[src/rtl/addr8s_mon_pkg.sv]
`default_nettype none
// ============================================================================
// Module      : addr8s_mon_pkg
// Description : Shared types, widths and golden-sum helper for the
//               8-bit signed adder fault monitor.
// Revision    : 1.0 - initial release
// ============================================================================
package addr8s_mon_pkg;

    localparam int OPW  = 8;   // operand width
    localparam int SUMW = 9;   // exact sum width, cannot overflow

    typedef enum logic [1:0] {
        ST_MON   = 2'd0,
        ST_WARN  = 2'd1,
        ST_ALARM = 2'd2
    } mon_state_e;

    // Exact two's-complement sum: sign-extend both operands by one bit and add.
    function automatic logic [SUMW-1:0] golden_sum(input logic [OPW-1:0] a,
                                                   input logic [OPW-1:0] b);
        return {a[OPW-1], a} + {b[OPW-1], b};
    endfunction

endpackage
`default_nettype wire

[src/rtl/addr8s_mon_sat_cnt.sv]
`default_nettype none
// ============================================================================
// Module      : addr8s_mon_sat_cnt
// Description : Saturating up-counter with synchronous clear. Stops at MAX.
// Revision    : 1.0 - initial release
// ============================================================================
module addr8s_mon_sat_cnt
    import addr8s_mon_pkg::*;
#(
    parameter int           W   = 8,
    parameter logic [W-1:0] MAX = '1
) (
    input  logic         clk,
    input  logic         rst,
    input  logic         clr,
    input  logic         inc,
    output logic [W-1:0] cnt
);

    logic [W-1:0] cnt_q;
    logic [W-1:0] cnt_d;

    // Clear has priority over increment; increment holds at MAX.
    always_comb begin
        cnt_d = cnt_q;
        if (clr) begin
            cnt_d = '0;
        end else if (inc && (cnt_q != MAX)) begin
            cnt_d = cnt_q + 1'b1;
        end
    end

    // Counter register.
    always_ff @(posedge clk) begin
        if (rst) begin
            cnt_q <= '0;
        end else begin
            cnt_q <= cnt_d;
        end
    end

    assign cnt = cnt_q;

endmodule
`default_nettype wire

[src/rtl/addr8s_fault_monitor.sv]
`default_nettype none
// ============================================================================
// Module      : addr8s_fault_monitor
// Description : Two-stage valid/ready checker behind the 8-bit signed adder.
//               Recomputes the exact sum, flags mismatching beats, counts
//               total and consecutive mismatches and raises a sticky alarm.
//               Optional macro ADDR8S_MON_CORRECT_EN: forward the golden sum
//               in place of a faulty one (out_mis still reports the fault).
// Revision    : 1.0 - initial release
// ============================================================================
module addr8s_fault_monitor
    import addr8s_mon_pkg::*;
#(
    parameter int CNT_W  = 8,
    parameter int THRESH = 3
) (
    input  logic             clk,
    input  logic             rst,
    input  logic             in_valid,
    output logic             in_ready,
    input  logic [OPW-1:0]   in_a,
    input  logic [OPW-1:0]   in_b,
    input  logic [SUMW-1:0]  in_sum,
    output logic             out_valid,
    input  logic             out_ready,
    output logic [SUMW-1:0]  out_sum,
    output logic             out_mis,
    input  logic             clr,
    output logic             alarm,
    output logic [CNT_W-1:0] err_cnt,
    output logic [1:0]       state_o
);

    localparam logic [CNT_W-1:0] C_THRESH    = CNT_W'(THRESH);
    localparam logic [CNT_W-1:0] C_THRESH_M1 = CNT_W'(THRESH - 1);

    // Stage registers
    logic            s1_v_q,   s1_v_d;
    logic [OPW-1:0]  s1_a_q,   s1_a_d;
    logic [OPW-1:0]  s1_b_q,   s1_b_d;
    logic [SUMW-1:0] s1_sum_q, s1_sum_d;
    logic            s2_v_q,   s2_v_d;
    logic [SUMW-1:0] s2_sum_q, s2_sum_d;
    logic            s2_mis_q, s2_mis_d;
    mon_state_e      state_q,  state_d;

    logic            w_s2_ready;
    logic            w_s1_adv;
    logic            w_s1_load;
    logic [SUMW-1:0] w_golden;
    logic            w_mis;
    logic            w_mis_xfer;
    logic            w_clean_xfer;
    logic [SUMW-1:0] w_fwd_sum;
    logic [CNT_W-1:0] w_consec;
    logic            w_hit;

    assign w_s2_ready   = !s2_v_q || out_ready;
    assign w_s1_adv     = s1_v_q && w_s2_ready;
    assign in_ready     = !s1_v_q || w_s2_ready;
    assign w_s1_load    = in_valid && in_ready;
    assign w_golden     = golden_sum(s1_a_q, s1_b_q);
    assign w_mis        = (w_golden != s1_sum_q);
    // Counting happens only on the S1->S2 move, so a stalled beat counts once.
    assign w_mis_xfer   = w_s1_adv && w_mis;
    assign w_clean_xfer = w_s1_adv && !w_mis;

`ifdef ADDR8S_MON_CORRECT_EN
    assign w_fwd_sum = w_mis ? w_golden : s1_sum_q;
`else
    assign w_fwd_sum = s1_sum_q;
`endif

    // Stage loads: S1 takes a new beat on handshake, S2 takes S1 when it advances.
    always_comb begin
        s1_v_d   = s1_v_q;
        s1_a_d   = s1_a_q;
        s1_b_d   = s1_b_q;
        s1_sum_d = s1_sum_q;
        s2_v_d   = s2_v_q;
        s2_sum_d = s2_sum_q;
        s2_mis_d = s2_mis_q;
        if (w_s1_load) begin
            s1_v_d   = 1'b1;
            s1_a_d   = in_a;
            s1_b_d   = in_b;
            s1_sum_d = in_sum;
        end else if (w_s1_adv) begin
            s1_v_d   = 1'b0;
        end
        if (w_s1_adv) begin
            s2_v_d   = 1'b1;
            s2_sum_d = w_fwd_sum;
            s2_mis_d = w_mis;
        end else if (s2_v_q && out_ready) begin
            s2_v_d   = 1'b0;
        end
    end

    // Pipeline registers; only rst flushes in-flight beats.
    always_ff @(posedge clk) begin
        if (rst) begin
            s1_v_q   <= 1'b0;
            s1_a_q   <= '0;
            s1_b_q   <= '0;
            s1_sum_q <= '0;
            s2_v_q   <= 1'b0;
            s2_sum_q <= '0;
            s2_mis_q <= 1'b0;
        end else begin
            s1_v_q   <= s1_v_d;
            s1_a_q   <= s1_a_d;
            s1_b_q   <= s1_b_d;
            s1_sum_q <= s1_sum_d;
            s2_v_q   <= s2_v_d;
            s2_sum_q <= s2_sum_d;
            s2_mis_q <= s2_mis_d;
        end
    end

    addr8s_mon_sat_cnt #(
        .W   (CNT_W),
        .MAX ('1)
    ) u_err_cnt (
        .clk (clk),
        .rst (rst),
        .clr (clr),
        .inc (w_mis_xfer),
        .cnt (err_cnt)
    );

    // A clean beat breaks the run of consecutive mismatches.
    addr8s_mon_sat_cnt #(
        .W   (CNT_W),
        .MAX (C_THRESH)
    ) u_consec_cnt (
        .clk (clk),
        .rst (rst),
        .clr (clr || w_clean_xfer),
        .inc (w_mis_xfer),
        .cnt (w_consec)
    );

    // This mismatch completes the run when the count already sits at THRESH-1.
    assign w_hit = (w_consec >= C_THRESH_M1);

    // FSM state register.
    always_ff @(posedge clk) begin
        if (rst) begin
            state_q <= ST_MON;
        end else begin
            state_q <= state_d;
        end
    end

    // Next state and decoded outputs; clr beats a concurrent mismatch.
    always_comb begin
        state_d = state_q;
        alarm   = (state_q == ST_ALARM);
        state_o = state_q;
        if (clr) begin
            state_d = ST_MON;
        end else if (w_mis_xfer) begin
            state_d = ((state_q == ST_ALARM) || w_hit) ? ST_ALARM : ST_WARN;
        end else if (w_clean_xfer && (state_q == ST_WARN)) begin
            state_d = ST_MON;
        end
    end

    assign out_valid = s2_v_q;
    assign out_sum   = s2_sum_q;
    assign out_mis   = s2_mis_q;

endmodule
`default_nettype wire
[config.mk]
export PLATFORM = asap7
export DESIGN_NAME = addr8s_fault_monitor
export DESIGN_NICKNAME = d
export VERILOG_FILES = /design/src/rtl/addr8s_mon_pkg.sv /design/src/rtl/addr8s_mon_sat_cnt.sv /design/src/rtl/addr8s_fault_monitor.sv
export SDC_FILE = /design/constraint.sdc
export NUM_CORES = 1
export LEC_CHECK = 0
export ABC_CLOCK_PERIOD_IN_PS = 540
export BUFFER_PORTS_ARGS = -buffer_cell BUFx2_ASAP7_75t_R
export CAP_MARGIN = 20
export CORE_MARGIN = 2
export CORE_UTILIZATION = 55
export CORNER = TC
export CTS_BUF_LIST = BUFx4_ASAP7_75t_R BUFx8_ASAP7_75t_R
export DETAILED_ROUTE_END_ITERATION = 8
export GPL_TIMING_DRIVEN = 0
export PLACE_DENSITY = 0.85
export SLEW_MARGIN = 20
export SYNTH_ARGS = -nofsm -noshare
export SYNTH_HDL_FRONTEND = slang
export SYNTH_SLANG_ARGS = --single-unit
[constraint.sdc]
# times in ps, capacitances in fF
create_clock -name clk -period 540 [get_ports clk]
set_clock_uncertainty 15 [all_clocks]
set_input_delay 54 -clock clk [delete_from_list [all_inputs] [get_ports clk]]
set_output_delay 54 -clock clk [all_outputs]
set_load 2 [all_outputs]
# Word-level counts from Yosys, hierarchy flattened
# Index checks and enable logic that the tools add are counted.
# word_totals
latch_bits	0
ram_bits	0
mem_count	0
reg_bits	55
romBits	0
wordCells	46
inputBits	30
# classes
n_bitwise	0
div	0
multipliers	0
addsub	3
n_reduce_logical	20
n_shift	0
order_cmp	1
mux	7
eq_ne	5
# op_table
op	n
8-bit by 1-bit adder with 8-bit output (second input constant)	2
8-bit by 8-bit adder with 9-bit output	1
9-bit inequality test	1
8-bit by 2-bit >= comparator with 1-bit output (second input constant)	1
1-bit logical AND	8
8-bit by 2-bit inequality test with 1-bit output (second input constant)	1
8-bit inequality test (second input constant)	1
2-bit two-way mux	3
2-bit nonzero test	3
1-bit logical OR	4
1-bit two-way mux	4
2-bit OR reduction	2
1-bit logical NOT	3
2-bit by 1-bit == test with 1-bit output (second input constant)	1
2-bit == test (second input constant)	1

# Longest topological paths before layout
# Gate-level depths: netlist of the first run.
# logic_depth
word_depth	7
ltp_mapped	11

# Hierarchy
# A second synthesis of the first run with hierarchy kept.
# unflattened
cells_unflattened	298
area_unflattened_um2	40.343
# modules_own_cells
mod	instances	cells_per_inst	area_each_um2	seq_area_each_um2
addr8s_fault_monitor	1	210	29.247	11.372
addr8s_mon_sat_cnt at u_consec_cnt	1	46	5.745	2.333
addr8s_mon_sat_cnt at u_err_cnt	1	42	5.351	2.333

# Least setup slack after synthesis of the first run
# No wires, ideal clock.
# synth_path
path_kind	register to register
startpoint	register s1_b_q[0]
endpoint	register u_consec_cnt.cnt_q[0] (netlist: u_consec_cnt.cnt[0])
stages_incl_launch_ff	12
setup_ps	20.2
slack_ps	124.8
n_path_buf	1
period_less_slack_ps	415.2
t_arrival_ps	380.0
path_cell_list	DFFHQNx1 > NOR2x1 > FAx1 > MAJx2 > MAJx2 > XNOR2x2 > AND5x1 > AND4x2 > AO21x2 > BUFx6f > AO21x1 > OA211x2
# synth_between
elab_chain_cells	6
elab_cells_between_ends	8
# synth_lines
item	line_no	source
from (decl)	addr8s_fault_monitor.sv:40	logic [OPW-1:0] s1_b_q, s1_b_d;
from (signal assigned)	addr8s_fault_monitor.sv:105	s1_b_q <= '0;
from (signal assigned)	addr8s_fault_monitor.sv:113	s1_b_q <= s1_b_d;
8-bit by 8-bit adder with 9-bit output *	addr8s_mon_pkg.sv:22	return {a[OPW-1], a} + {b[OPW-1], b};
9-bit inequality test *	addr8s_fault_monitor.sv:63	assign w_mis = (w_golden != s1_sum_q);
1-bit logical NOT	addr8s_fault_monitor.sv:66	assign w_clean_xfer = w_s1_adv && !w_mis;
1-bit logical AND	addr8s_fault_monitor.sv:66	
1-bit logical OR	addr8s_fault_monitor.sv:139	.clr (clr || w_clean_xfer),
2-bit OR reduction (no line)	n/a	
to (signal assigned)	addr8s_mon_sat_cnt.sv:38	cnt_q <= cnt_d;
to (decl)	addr8s_mon_sat_cnt.sv:20	logic [W-1:0] cnt_q;
# Every way passes the cells marked *; elsewhere a longest branch is shown, timed or not.
# A chain may end at the register's enable or synchronous reset.

# Worst setup path in the final report of the first run
# Ends and elaborated chain as after synthesis.

==> results of run 1 <==
-- layout make-up --
| cell class | count | area (µm²) |
|---|---|---|
| timing repair buffer | 53 | 3.86 |
| inverter | 33 | 1.44 |
| multi-input combinational | 195 | 21.8 |
| tap | 62 | 1.81 |
| fill | 386 | 24.2 |
| clock buffer | 6 | 0.612 |
| sequential | 55 | 16.0 |
| buffer | 12 | 0.962 |
| clock inverter | 2 | 0.146 |
-- worst register-to-register path: stages, from the launching register on --
cell and delay [ps]:
DFFHQNx1 70, NOR2x1 21, FAx1 28, MAJx2 39, MAJx2 30, XNOR2x2 29
AND5x1 41, AND4x2 48, AND3x1 35, NOR2x1 30, OA211x2 51
-- kinds of logic after synthesis --
kind of cell,Yosys count
adder cells (fa/ha/maj),6
AND/OR/NAND/NOR,87
flip-flops,55
buffers and inverters,45
AO/OA/AOI/OAI,79
XOR/XNOR,23
-- routing by layer --
layer,vias to the layer above,part of all wire (%),routed length [µm],track usage (%)
M7,-,0,0,0
M5,0,5.0,38,2.46
M4,27,8.3,63,1.91
M6,0,0,0,0
M2,1481,41,312,13.2
M3,118,45,341,10.8
M1,1133,-,-,-
-- cells in the final DEF (no fill, tap or decap), drive strengths merged, types with 2 or more instances in the layout --
cell type / netlist / final
BUF: 12 / 71
OAI21: 8 / 8
DFFHQN: 55 / 55
OR3: 12 / 12
AOI211: 2 / 2
AND5: 2 / 2
AO21: 9 / 9
OR4: 4 / 4
AOI21: 3 / 3
AND4: 3 / 3
OA21: 7 / 7
MAJ: 5 / 5
AND2: 7 / 7
AND3: 8 / 8
NAND2: 32 / 32
NOR2: 9 / 9
OA22: 2 / 2
XNOR2: 22 / 22
INV: 33 / 35
OA211: 44 / 44
OR2: 9 / 9
-- registers in the layout (all words and copies together), names as in the netlist --
name and cells:
out_mis 1, out_sum 9, out_valid 1, s1_a_q 8, s1_b_q 8, s1_sum_q 9
s1_v_q 1, state_o 2, u_consec_cnt.cnt 8, u_err_cnt.cnt 8
-- where the power goes --
group          switching [W]  leakage, nW  internal (W)  total (W)
clock network      0.0000375        0.870     0.0000217  0.0000593
registers         0.00000712         12.3      0.000126   0.000134
logic              0.0000209         26.9     0.0000289  0.0000499
total              0.0000656         40.1      0.000177   0.000243
-- through the flow --
| step | setup WS [ps] | power (W) | hold WS [ps] | instance area [µm²] | std cells |
|---|---|---|---|---|---|
| after floorplan | 125 | 0.000178 | 33.7 | 40.3 | 295 |
| after global placement | 106 | 0.000188 | 45.0 | 45.9 | 409 |
| after detailed placement | 101 | 0.000189 | 47.0 | 45.9 | 409 |
| after CTS | 97.1 | 0.000244 | 6.64 | 46.7 | 418 |
| after global routing | 87.5 | 0.000250 | 4.48 | 46.7 | 418 |
| final | 98.2 | 0.000243 | 7.58 | 46.7 | 418 |
-- final timing paths --
check	from	end	slack, ps	cells past startpoint
setup / recovery	s1_b_q[0]	u_consec_cnt.cnt[0]	98	10
hold / removal	in_a[6]	s1_a_q[6]	8	2
setup reg to reg	s1_b_q[0]	u_consec_cnt.cnt[0]	98	10
hold reg to reg	u_err_cnt.cnt[6]	u_err_cnt.cnt[6]	46	1
==> flow_summary.toml, run 1 <==
[run_status]
status = "finished clean"

[critical_path]
path_delay_family = "simple AND/OR/NAND/NOR gates"
start_kind = "flip-flop"
slowest_delay_ps = 70
crit_arrival_ps = 482
criticalPathCategory = "flip-flop to flip-flop"
required_ps = 580
crit_chain = "NOR2x1 > FAx1 > MAJx2 > MAJx2 > XNOR2x2 > AND5x1 > AND4x2 > AND3x1 > NOR2x1 > OA211x2"
crit_slowest_cell = "DFFHQNx1"
critPathCaptureType = "flip-flop"
path_buf_inv = 0
cp_max_fo = 8

[worst_hold_path]
holdCritPathClass = "primary input to flip-flop"

[global_routing]
grt_max_degree = 17
grt_usage_pct = 5.81
grt_pass1_wl_um = 1230
grt_pass1_vias = 2644
grt-ovfl-total = 0

[floorplanning]
start_util_pct = 56.8
rows = 31
chipWidth_um = 12.6
die_h_um = 12.6
dieArea_um2 = 158
core_um2 = 71.0
top_level_ports = 53

[cts]
post_cts_resized = 0
clock_latency_ps = 59
path_clk_slew_ps = 30
root_buffer = "BUFx4"
cts_sinks = 55
cts_setup_buffers = 0
clockBufferDepth = 2
cts_hold_buf = 1
cts_tree = "built"
numCtsBuffers = 5
cts_max_level = 2

[timing]
fmax_ghz = 2.26
fin_crit_ps = 442
slew_violations = 0
tightest_slew_ps = 87.5
fin_crit_sh_pct = 81.8
setup_viol = 0
hold_viol = 0
rsz0062_at_grt = "no"
relSlewSlack_pct = 72.7
tns_ps = 0

[placed_design]
dp_hpwl_um = 621
numPortBuffers = 52
gp_congestion = 0.534

[drt]
antenna_left = 0
via_per_inst = 6.60
vias = 2759
routedWlPerCell_um = 1.81
drtPass1Iterations = 3
drtIter0Drc = 58
drc = 0
totalWireLength_um = 756

[logic_synthesis]
synthDominantCellAreaShare_pct = 39.8
synthAdderAreaFrac_pct = 2.14
synthSimpleGateAreaFrac_pct = 19.4
ys_warn_count = 1
ys_seq_area_share_pct = 39.8
synth-xor-area-share_pct = 9.30
synthCells = 295
syn_area_um2 = 40.3
synth.largest_area_cell = "DFFHQNx1"
async_reset_ff_share_pct = 0
synth_compound_gate_area_share_pct = 23.4
synth_comb_area_leader = "compound AO/OA/AOI/OAI gates"
ys_top_cells_by_count = "DFFHQNx1 (55), OA211x2 (44), INVx1 (33)"
syn_avg_cell_area_um2 = 0.137
ys_ff_latch = 55
yosysMostFrequentCell = "DFFHQNx1"
yosys_most_used_dff = "DFFHQNx1"
syn-num-nets = 326
ys_types = 33
synth_area_leaders = "DFFHQNx1 (40%), OA211x2 (13%), XNOR2x2 (7.2%), NAND2x1 (6.9%), INVx1 (3.6%)"

[finish]
final_util_pct = 65.8
antennaDiodeCount = 0
drive_gt1_share_pct = 48.0
syn2layout_area_growth_pct = 16.0
layout.nets = 386

[power_and_ir_drop]
leakagePower_nw = 40.1
ir_drop_mv = 1.42
powerDensity_nw_per_um2 = 5200

[run]
drv_cap = 0
Note: power is estimated with default switching activity, not from simulation.
==> run 2, diff against run 1 <==
ABC_CLOCK_PERIOD_IN_PS = 405   (was 540)
CORE_UTILIZATION = 53   (was 55)
PLACE_DENSITY = 0.86   (was 0.85)
clock period = 405 ps   (was 540 ps; I/O delays follow)
==> flow_summary.toml, run 2 (same netlist as run 1, synthesis figures left out) <==
[power_and_ir_drop]
powerDensity_nw_per_um2 = 6710
leakagePower_nw = 42.8
ir_drop_mv = 2.03

[critical_path]
start_kind = "flip-flop"
crit_arrival_ps = 450
slowest_delay_ps = 64
critPathCaptureType = "flip-flop"
crit_chain = "INVx2 > FAx1 > MAJx2 > MAJx2 > XNOR2x2 > AND5x1 > AND4x2 > BUFx3 > AND4x1 > AOI211x1 > OA211x2"
rrSetupSlack_ps = -5
crit_slowest_cell = "DFFHQNx1"
cp_common_cell = "MAJx2"
timing.rr.end = "state_o[0]"
r2r_cells = 11
required_ps = 446
cp_max_fo = 5
criticalPathCategory = "flip-flop to flip-flop"
r2r_start = "s1_b_q[1]"

[drt]
drtPass1Iterations = 4
antenna_left = 0
totalWireLength_um = 795
dr_wl_m3_um = 387
wl_m4_um = 77
via_per_inst = 6.44
drc = 0
wirelength_m2_um = 291
drtIter0Drc = 53
vias = 2883
routedWlPerCell_um = 1.77

[placed_design]
post-place-ws_ps = -29.7
numPortBuffers = 52
dp.cells = 409
dp_hpwl_um = 618
gp_congestion = 0.547

[run_status]
status = "complete, but fails checks"
violations = "setup timing"

[cts]
clockBufferDepth = 2
cts_tree = "built"
cts_sinks = 55
root_buffer = "BUFx4"
numCtsBuffers = 5
cts_max_level = 2
path_clk_slew_ps = 29
clock_latency_ps = 59

[finish]
layout.nets = 417
syn2layout_area_growth_pct = 22.0
drive_gt1_share_pct = 52.8
layout_common_cells = "BUFx2 (90), DFFHQNx1 (55), OA211x2 (44), INVx1 (32), NAND2x1 (32)"
layout_commonest_cell = "BUFx2"
final_cells = 448
antennaDiodeCount = 0
final_util_pct = 68.0

[timing]
setup_viol = 3
fmax_ghz = 2.44
relSlewSlack_pct = 72.3
slew_violations = 0
fin_crit_sh_pct = 101
hold_viol = 0
fin_crit_ps = 410
tightest_slew_ps = 88.7
layout_setup_ws_ps = -4.91
rsz0062_at_grt = "yes"
whs_ps = 0.0126

[run]
drv_cap = 0

[floorplanning]
chipWidth_um = 12.7
die_h_um = 12.7
start_util_pct = 55.7
top_level_ports = 53
dieArea_um2 = 162
rows = 31
core_um2 = 72.3

[global_routing]
grt_max_degree = 16
grt_pass1_wl_um = 1290
grt-ovfl-total = 0
grt_usage_pct = 6.00
grt_pass1_vias = 2805

[worst_hold_path]
min_from = "clr"
holdCritPathClass = "primary input to flip-flop"
worst_hold_path.endpoint = "u_err_cnt.cnt[6]"
hold_depth = 3
run 2: cell count changes in the layout (fill, tap and decap cells not counted), sizes merged:
cell	previous run	this run
BUF	71	102
INV	35	34
run 2: worst max path at each step:
| stage | start | end | slack, ps | cells after the start |
|---|---|---|---|---|
| final | s1_b_q[1] | state_o[0] | -5 | 11 |
| after global routing | s1_b_q[1] | u_err_cnt.cnt[5] | -13 | 11 |
| after CTS | s1_b_q[0] | state_o[0] | -5 | 11 |
| after detailed placement | s1_a_q[0] | u_consec_cnt.cnt[0] | -30 | 10 |
| after global placement | s1_a_q[0] | u_consec_cnt.cnt[0] | -27 | 10 |
| after floorplan | s1_b_q[0] | u_consec_cnt.cnt[0] | -5 | 11 |
run 2: area by class of cell:
type	count	area (µm²)
sequential	55	16.0
clock buffer	6	0.685
buffer	12	0.962
multi-input combinational	195	22.0
fill	365	23.2
clock inverter	1	0.0583
timing repair buffer	84	6.18
tap	62	1.81
inverter	33	1.46
run 2: through the flow:
stage	cell area (µm²)	TNS [ps]	total power [W]
2_1_floorplan	40.3	-12.6	0.000237
3_3_place_gp	45.9	-176	0.000250
3_5_place_dp	45.9	-203	0.000251
4_1_cts	49.2	-14.1	0.000330
5_1_grt	49.2	-93.6	0.000339
6_report	49.2	-9.36	0.000330
run 2: critical path, delay by kind of cell, from the launching register on:
kind | cells | cell delay, ps
flops | 1 | 64
simple gates | 3 | 110
compound gates | 2 | 51
xor+xnor | 1 | 28
buf+inv | 2 | 40
fa+ha+maj | 3 | 95
run 2: where the power goes:
part / internal (W) / leakage [nW] / switching [W]
registers: 0.000169 / 12.3 / 0.00000909
clock network: 0.0000315 / 0.887 / 0.0000478
logic: 0.0000429 / 29.6 / 0.0000299
run 2: timing repair:
action	4_1_cts	5_1_grt
setup buffers	4	0
pin swaps	4	2
gates cloned	0	0
gates resized for setup	4	0
endpoints found under the setup margin	18	12
hold buffers	28	0
endpoints found under the hold margin	27	0
run 2: routing by layer:
layer / share of wire, % / up-vias / track usage, %
M1: - / 1194 / -
M2: 37 / 1519 / 12.2
M3: 49 / 139 / 12.4
M4: 9.7 / 31 / 2.21
M5: 4.8 / 0 / 2.44
M6: 0 / 0 / 0
M7: 0 / - / 0
==> run 3, diff against run 2 <==
SYNTH_HIERARCHICAL = 1   (was unset)
SYNTH_MINIMUM_KEEP_SIZE = 0   (was unset)
==> flow_summary.toml, run 3 <==
[global_routing]
grtUsagem4_pct = 2.77
grt_pass1_vias = 2876
grtUsagem3_pct = 12.7
grt_usage_pct = 6.09
grt_busiest_layer = "M3"
grt_max_degree = 19
grt_pass1_wl_um = 1340
grt_util_m2_pct = 12.7
grt-ovfl-total = 0

[logic_synthesis]
ys_types = 35
ys_warn_count = 34
ys_seq_area_share_pct = 39.8
syn_area_um2 = 40.3
syn_avg_cell_area_um2 = 0.135
yosys_most_used_dff = "DFFHQNx1"
synth.largest_area_cell = "DFFHQNx1"
async_reset_ff_share_pct = 0
ys_top_cells_by_count = "DFFHQNx1 (55), OA211x2 (41), INVx1 (40)"
yosysMostFrequentCell = "DFFHQNx1"
synthCells = 298
syn-num-nets = 329
synth_area_leaders = "DFFHQNx1 (40%), OA211x2 (12%), NAND2x1 (8.2%), XNOR2x2 (4.4%), INVx1 (4.3%)"
ys_ff_latch = 55
synthDominantCellAreaShare_pct = 39.8

[drt]
drc = 0
vias = 3012
drtPass1Iterations = 4
totalWireLength_um = 822
routedWlPerCell_um = 1.77
antenna_left = 0
via_per_inst = 6.48
drtIter0Drc = 72

[cts]
cts_tree = "built"
path_clk_slew_ps = 33
cts_sinks = 55
clockBufferDepth = 2
clock_latency_ps = 62
numCtsBuffers = 5
cts_max_level = 2
root_buffer = "BUFx4"

[finish]
drive_gt1_share_pct = 51.9
final_util_pct = 70.4
stdcell_area_um2 = 50.9
final_cells = 465
antennaDiodeCount = 0
layout_common_cells = "BUFx2 (90), DFFHQNx1 (55), OA211x2 (41), NAND2x1 (38), INVx1 (36)"
syn2layout_area_growth_pct = 26.1
layout_commonest_cell = "BUFx2"
nFillCells = 376
layout.nets = 433

[timing]
relSlewSlack_pct = 70.2
slew_violations = 0
fmax_ghz = 2.16
fin_crit_sh_pct = 114
layout_setup_ws_ps = -58.0
setup_viol = 16
fin_crit_ps = 463
hold_viol = 0
rsz0062_at_grt = "yes"
tightest_slew_ps = 95.4

[run_status]
status = "complete, but fails checks"
violations = "setup timing"

[placed_design]
placed_area_um2 = 46.0
dp.cells = 412
dp_hpwl_um = 608
gp_congestion = 0.527
post-place-ws_ps = -92.4
numPortBuffers = 52

[critical_path]
cp_max_fo = 5
crit_arrival_ps = 497
criticalPathCategory = "flip-flop to flip-flop"
start_kind = "flip-flop"
critPathCaptureType = "flip-flop"
required_ps = 439

[worst_hold_path]
holdCritPathClass = "primary input to flip-flop"

[power_and_ir_drop]
leakagePower_nw = 45.2
powerDensity_nw_per_um2 = 6590
total_power_w = 0.000335
ir_drop_mv = 2.43

[floorplanning]
start_util_pct = 55.8
chipWidth_um = 12.7
rows = 31
core_um2 = 72.3
die_h_um = 12.7
dieArea_um2 = 162
top_level_ports = 53

[run]
drv_cap = 0
run 3: layout make-up:
type	instances	area [µm²]	area share [%]
Buffer	9	0.656	1.29
Clock buffer	5	0.510	1.00
Tap cell	62	1.81	3.55
Sequential cell	55	16.0	31.5
Multi-Input combinational cell	194	22.2	43.6
Clock inverter	3	0.292	0.573
Inverter	40	1.85	3.64
Timing Repair Buffer	97	7.54	14.8
run 3: power by group:
group | leakage, nW | switching, W | internal, W
clock network | 0.955 | 0.0000557 | 0.0000269
logic | 31.9 | 0.0000299 | 0.0000446
registers | 12.3 | 0.00000948 | 0.000169
run 3: cells by family after synthesis:
group | count (synthesis) | synth area share, %
XOR/XNOR | 23 | 9.32
buffers and inverters | 49 | 5.96
adder cells (fa/ha/maj) | 2 | 0.831
AO/OA/AOI/OAI | 78 | 23.2
AND/OR/NAND/NOR | 91 | 21.0
flip-flops | 55 | 39.8
run 3: path summary, 6_finish.rpt:
check,cells past startpoint,start,to,slack [ps]
hold / removal,3,out_ready,out_valid,2
setup reg to reg,13,s1_b_q[0],u_err_cnt/cnt[6],-58
setup / recovery,13,s1_b_q[0],u_err_cnt/cnt[6],-58
hold reg to reg,1,out_mis,out_mis,43
run 3: critical path, cell delays in order (launching register included):
cell      delay, ps
DFFHQNx1         64
NOR2x1           20
FAx1             34
AO21x1           27
AO22x2           23
XNOR2x2          34
OR5x1            39
OR5x1            46
NAND2x1          27
INVx2            19
INVx2            13
OR4x1            32
OR3x1            28
OA211x2          27
run 3: layer usage:
metal / routed length [µm] / vias to the layer above
M1: - / 1232
M2: 304 / 1598
M3: 410 / 155
M4: 85 / 27
M5: 21 / 0
M6: 0 / 0
M7: 0 / -
run 3: stage by stage:
step	TNS, ps	hold slack [ps]
after global placement	-1019	43.4
after floorplan	-585	20.2
after detailed placement	-1081	44.4
final	-749	2.13
after global routing	-885	1.02
after CTS	-594	0.878
run 3: timing repair:
item / CTS / global route
setup endpoints to repair: 17 / 16
hold buffers: 29 / 0
hold endpoints to repair: 29 / 0
resized for setup: 3 / 5
setup buffers: 10 / 8
cloned: 0 / 0
pin swaps: 17 / 11
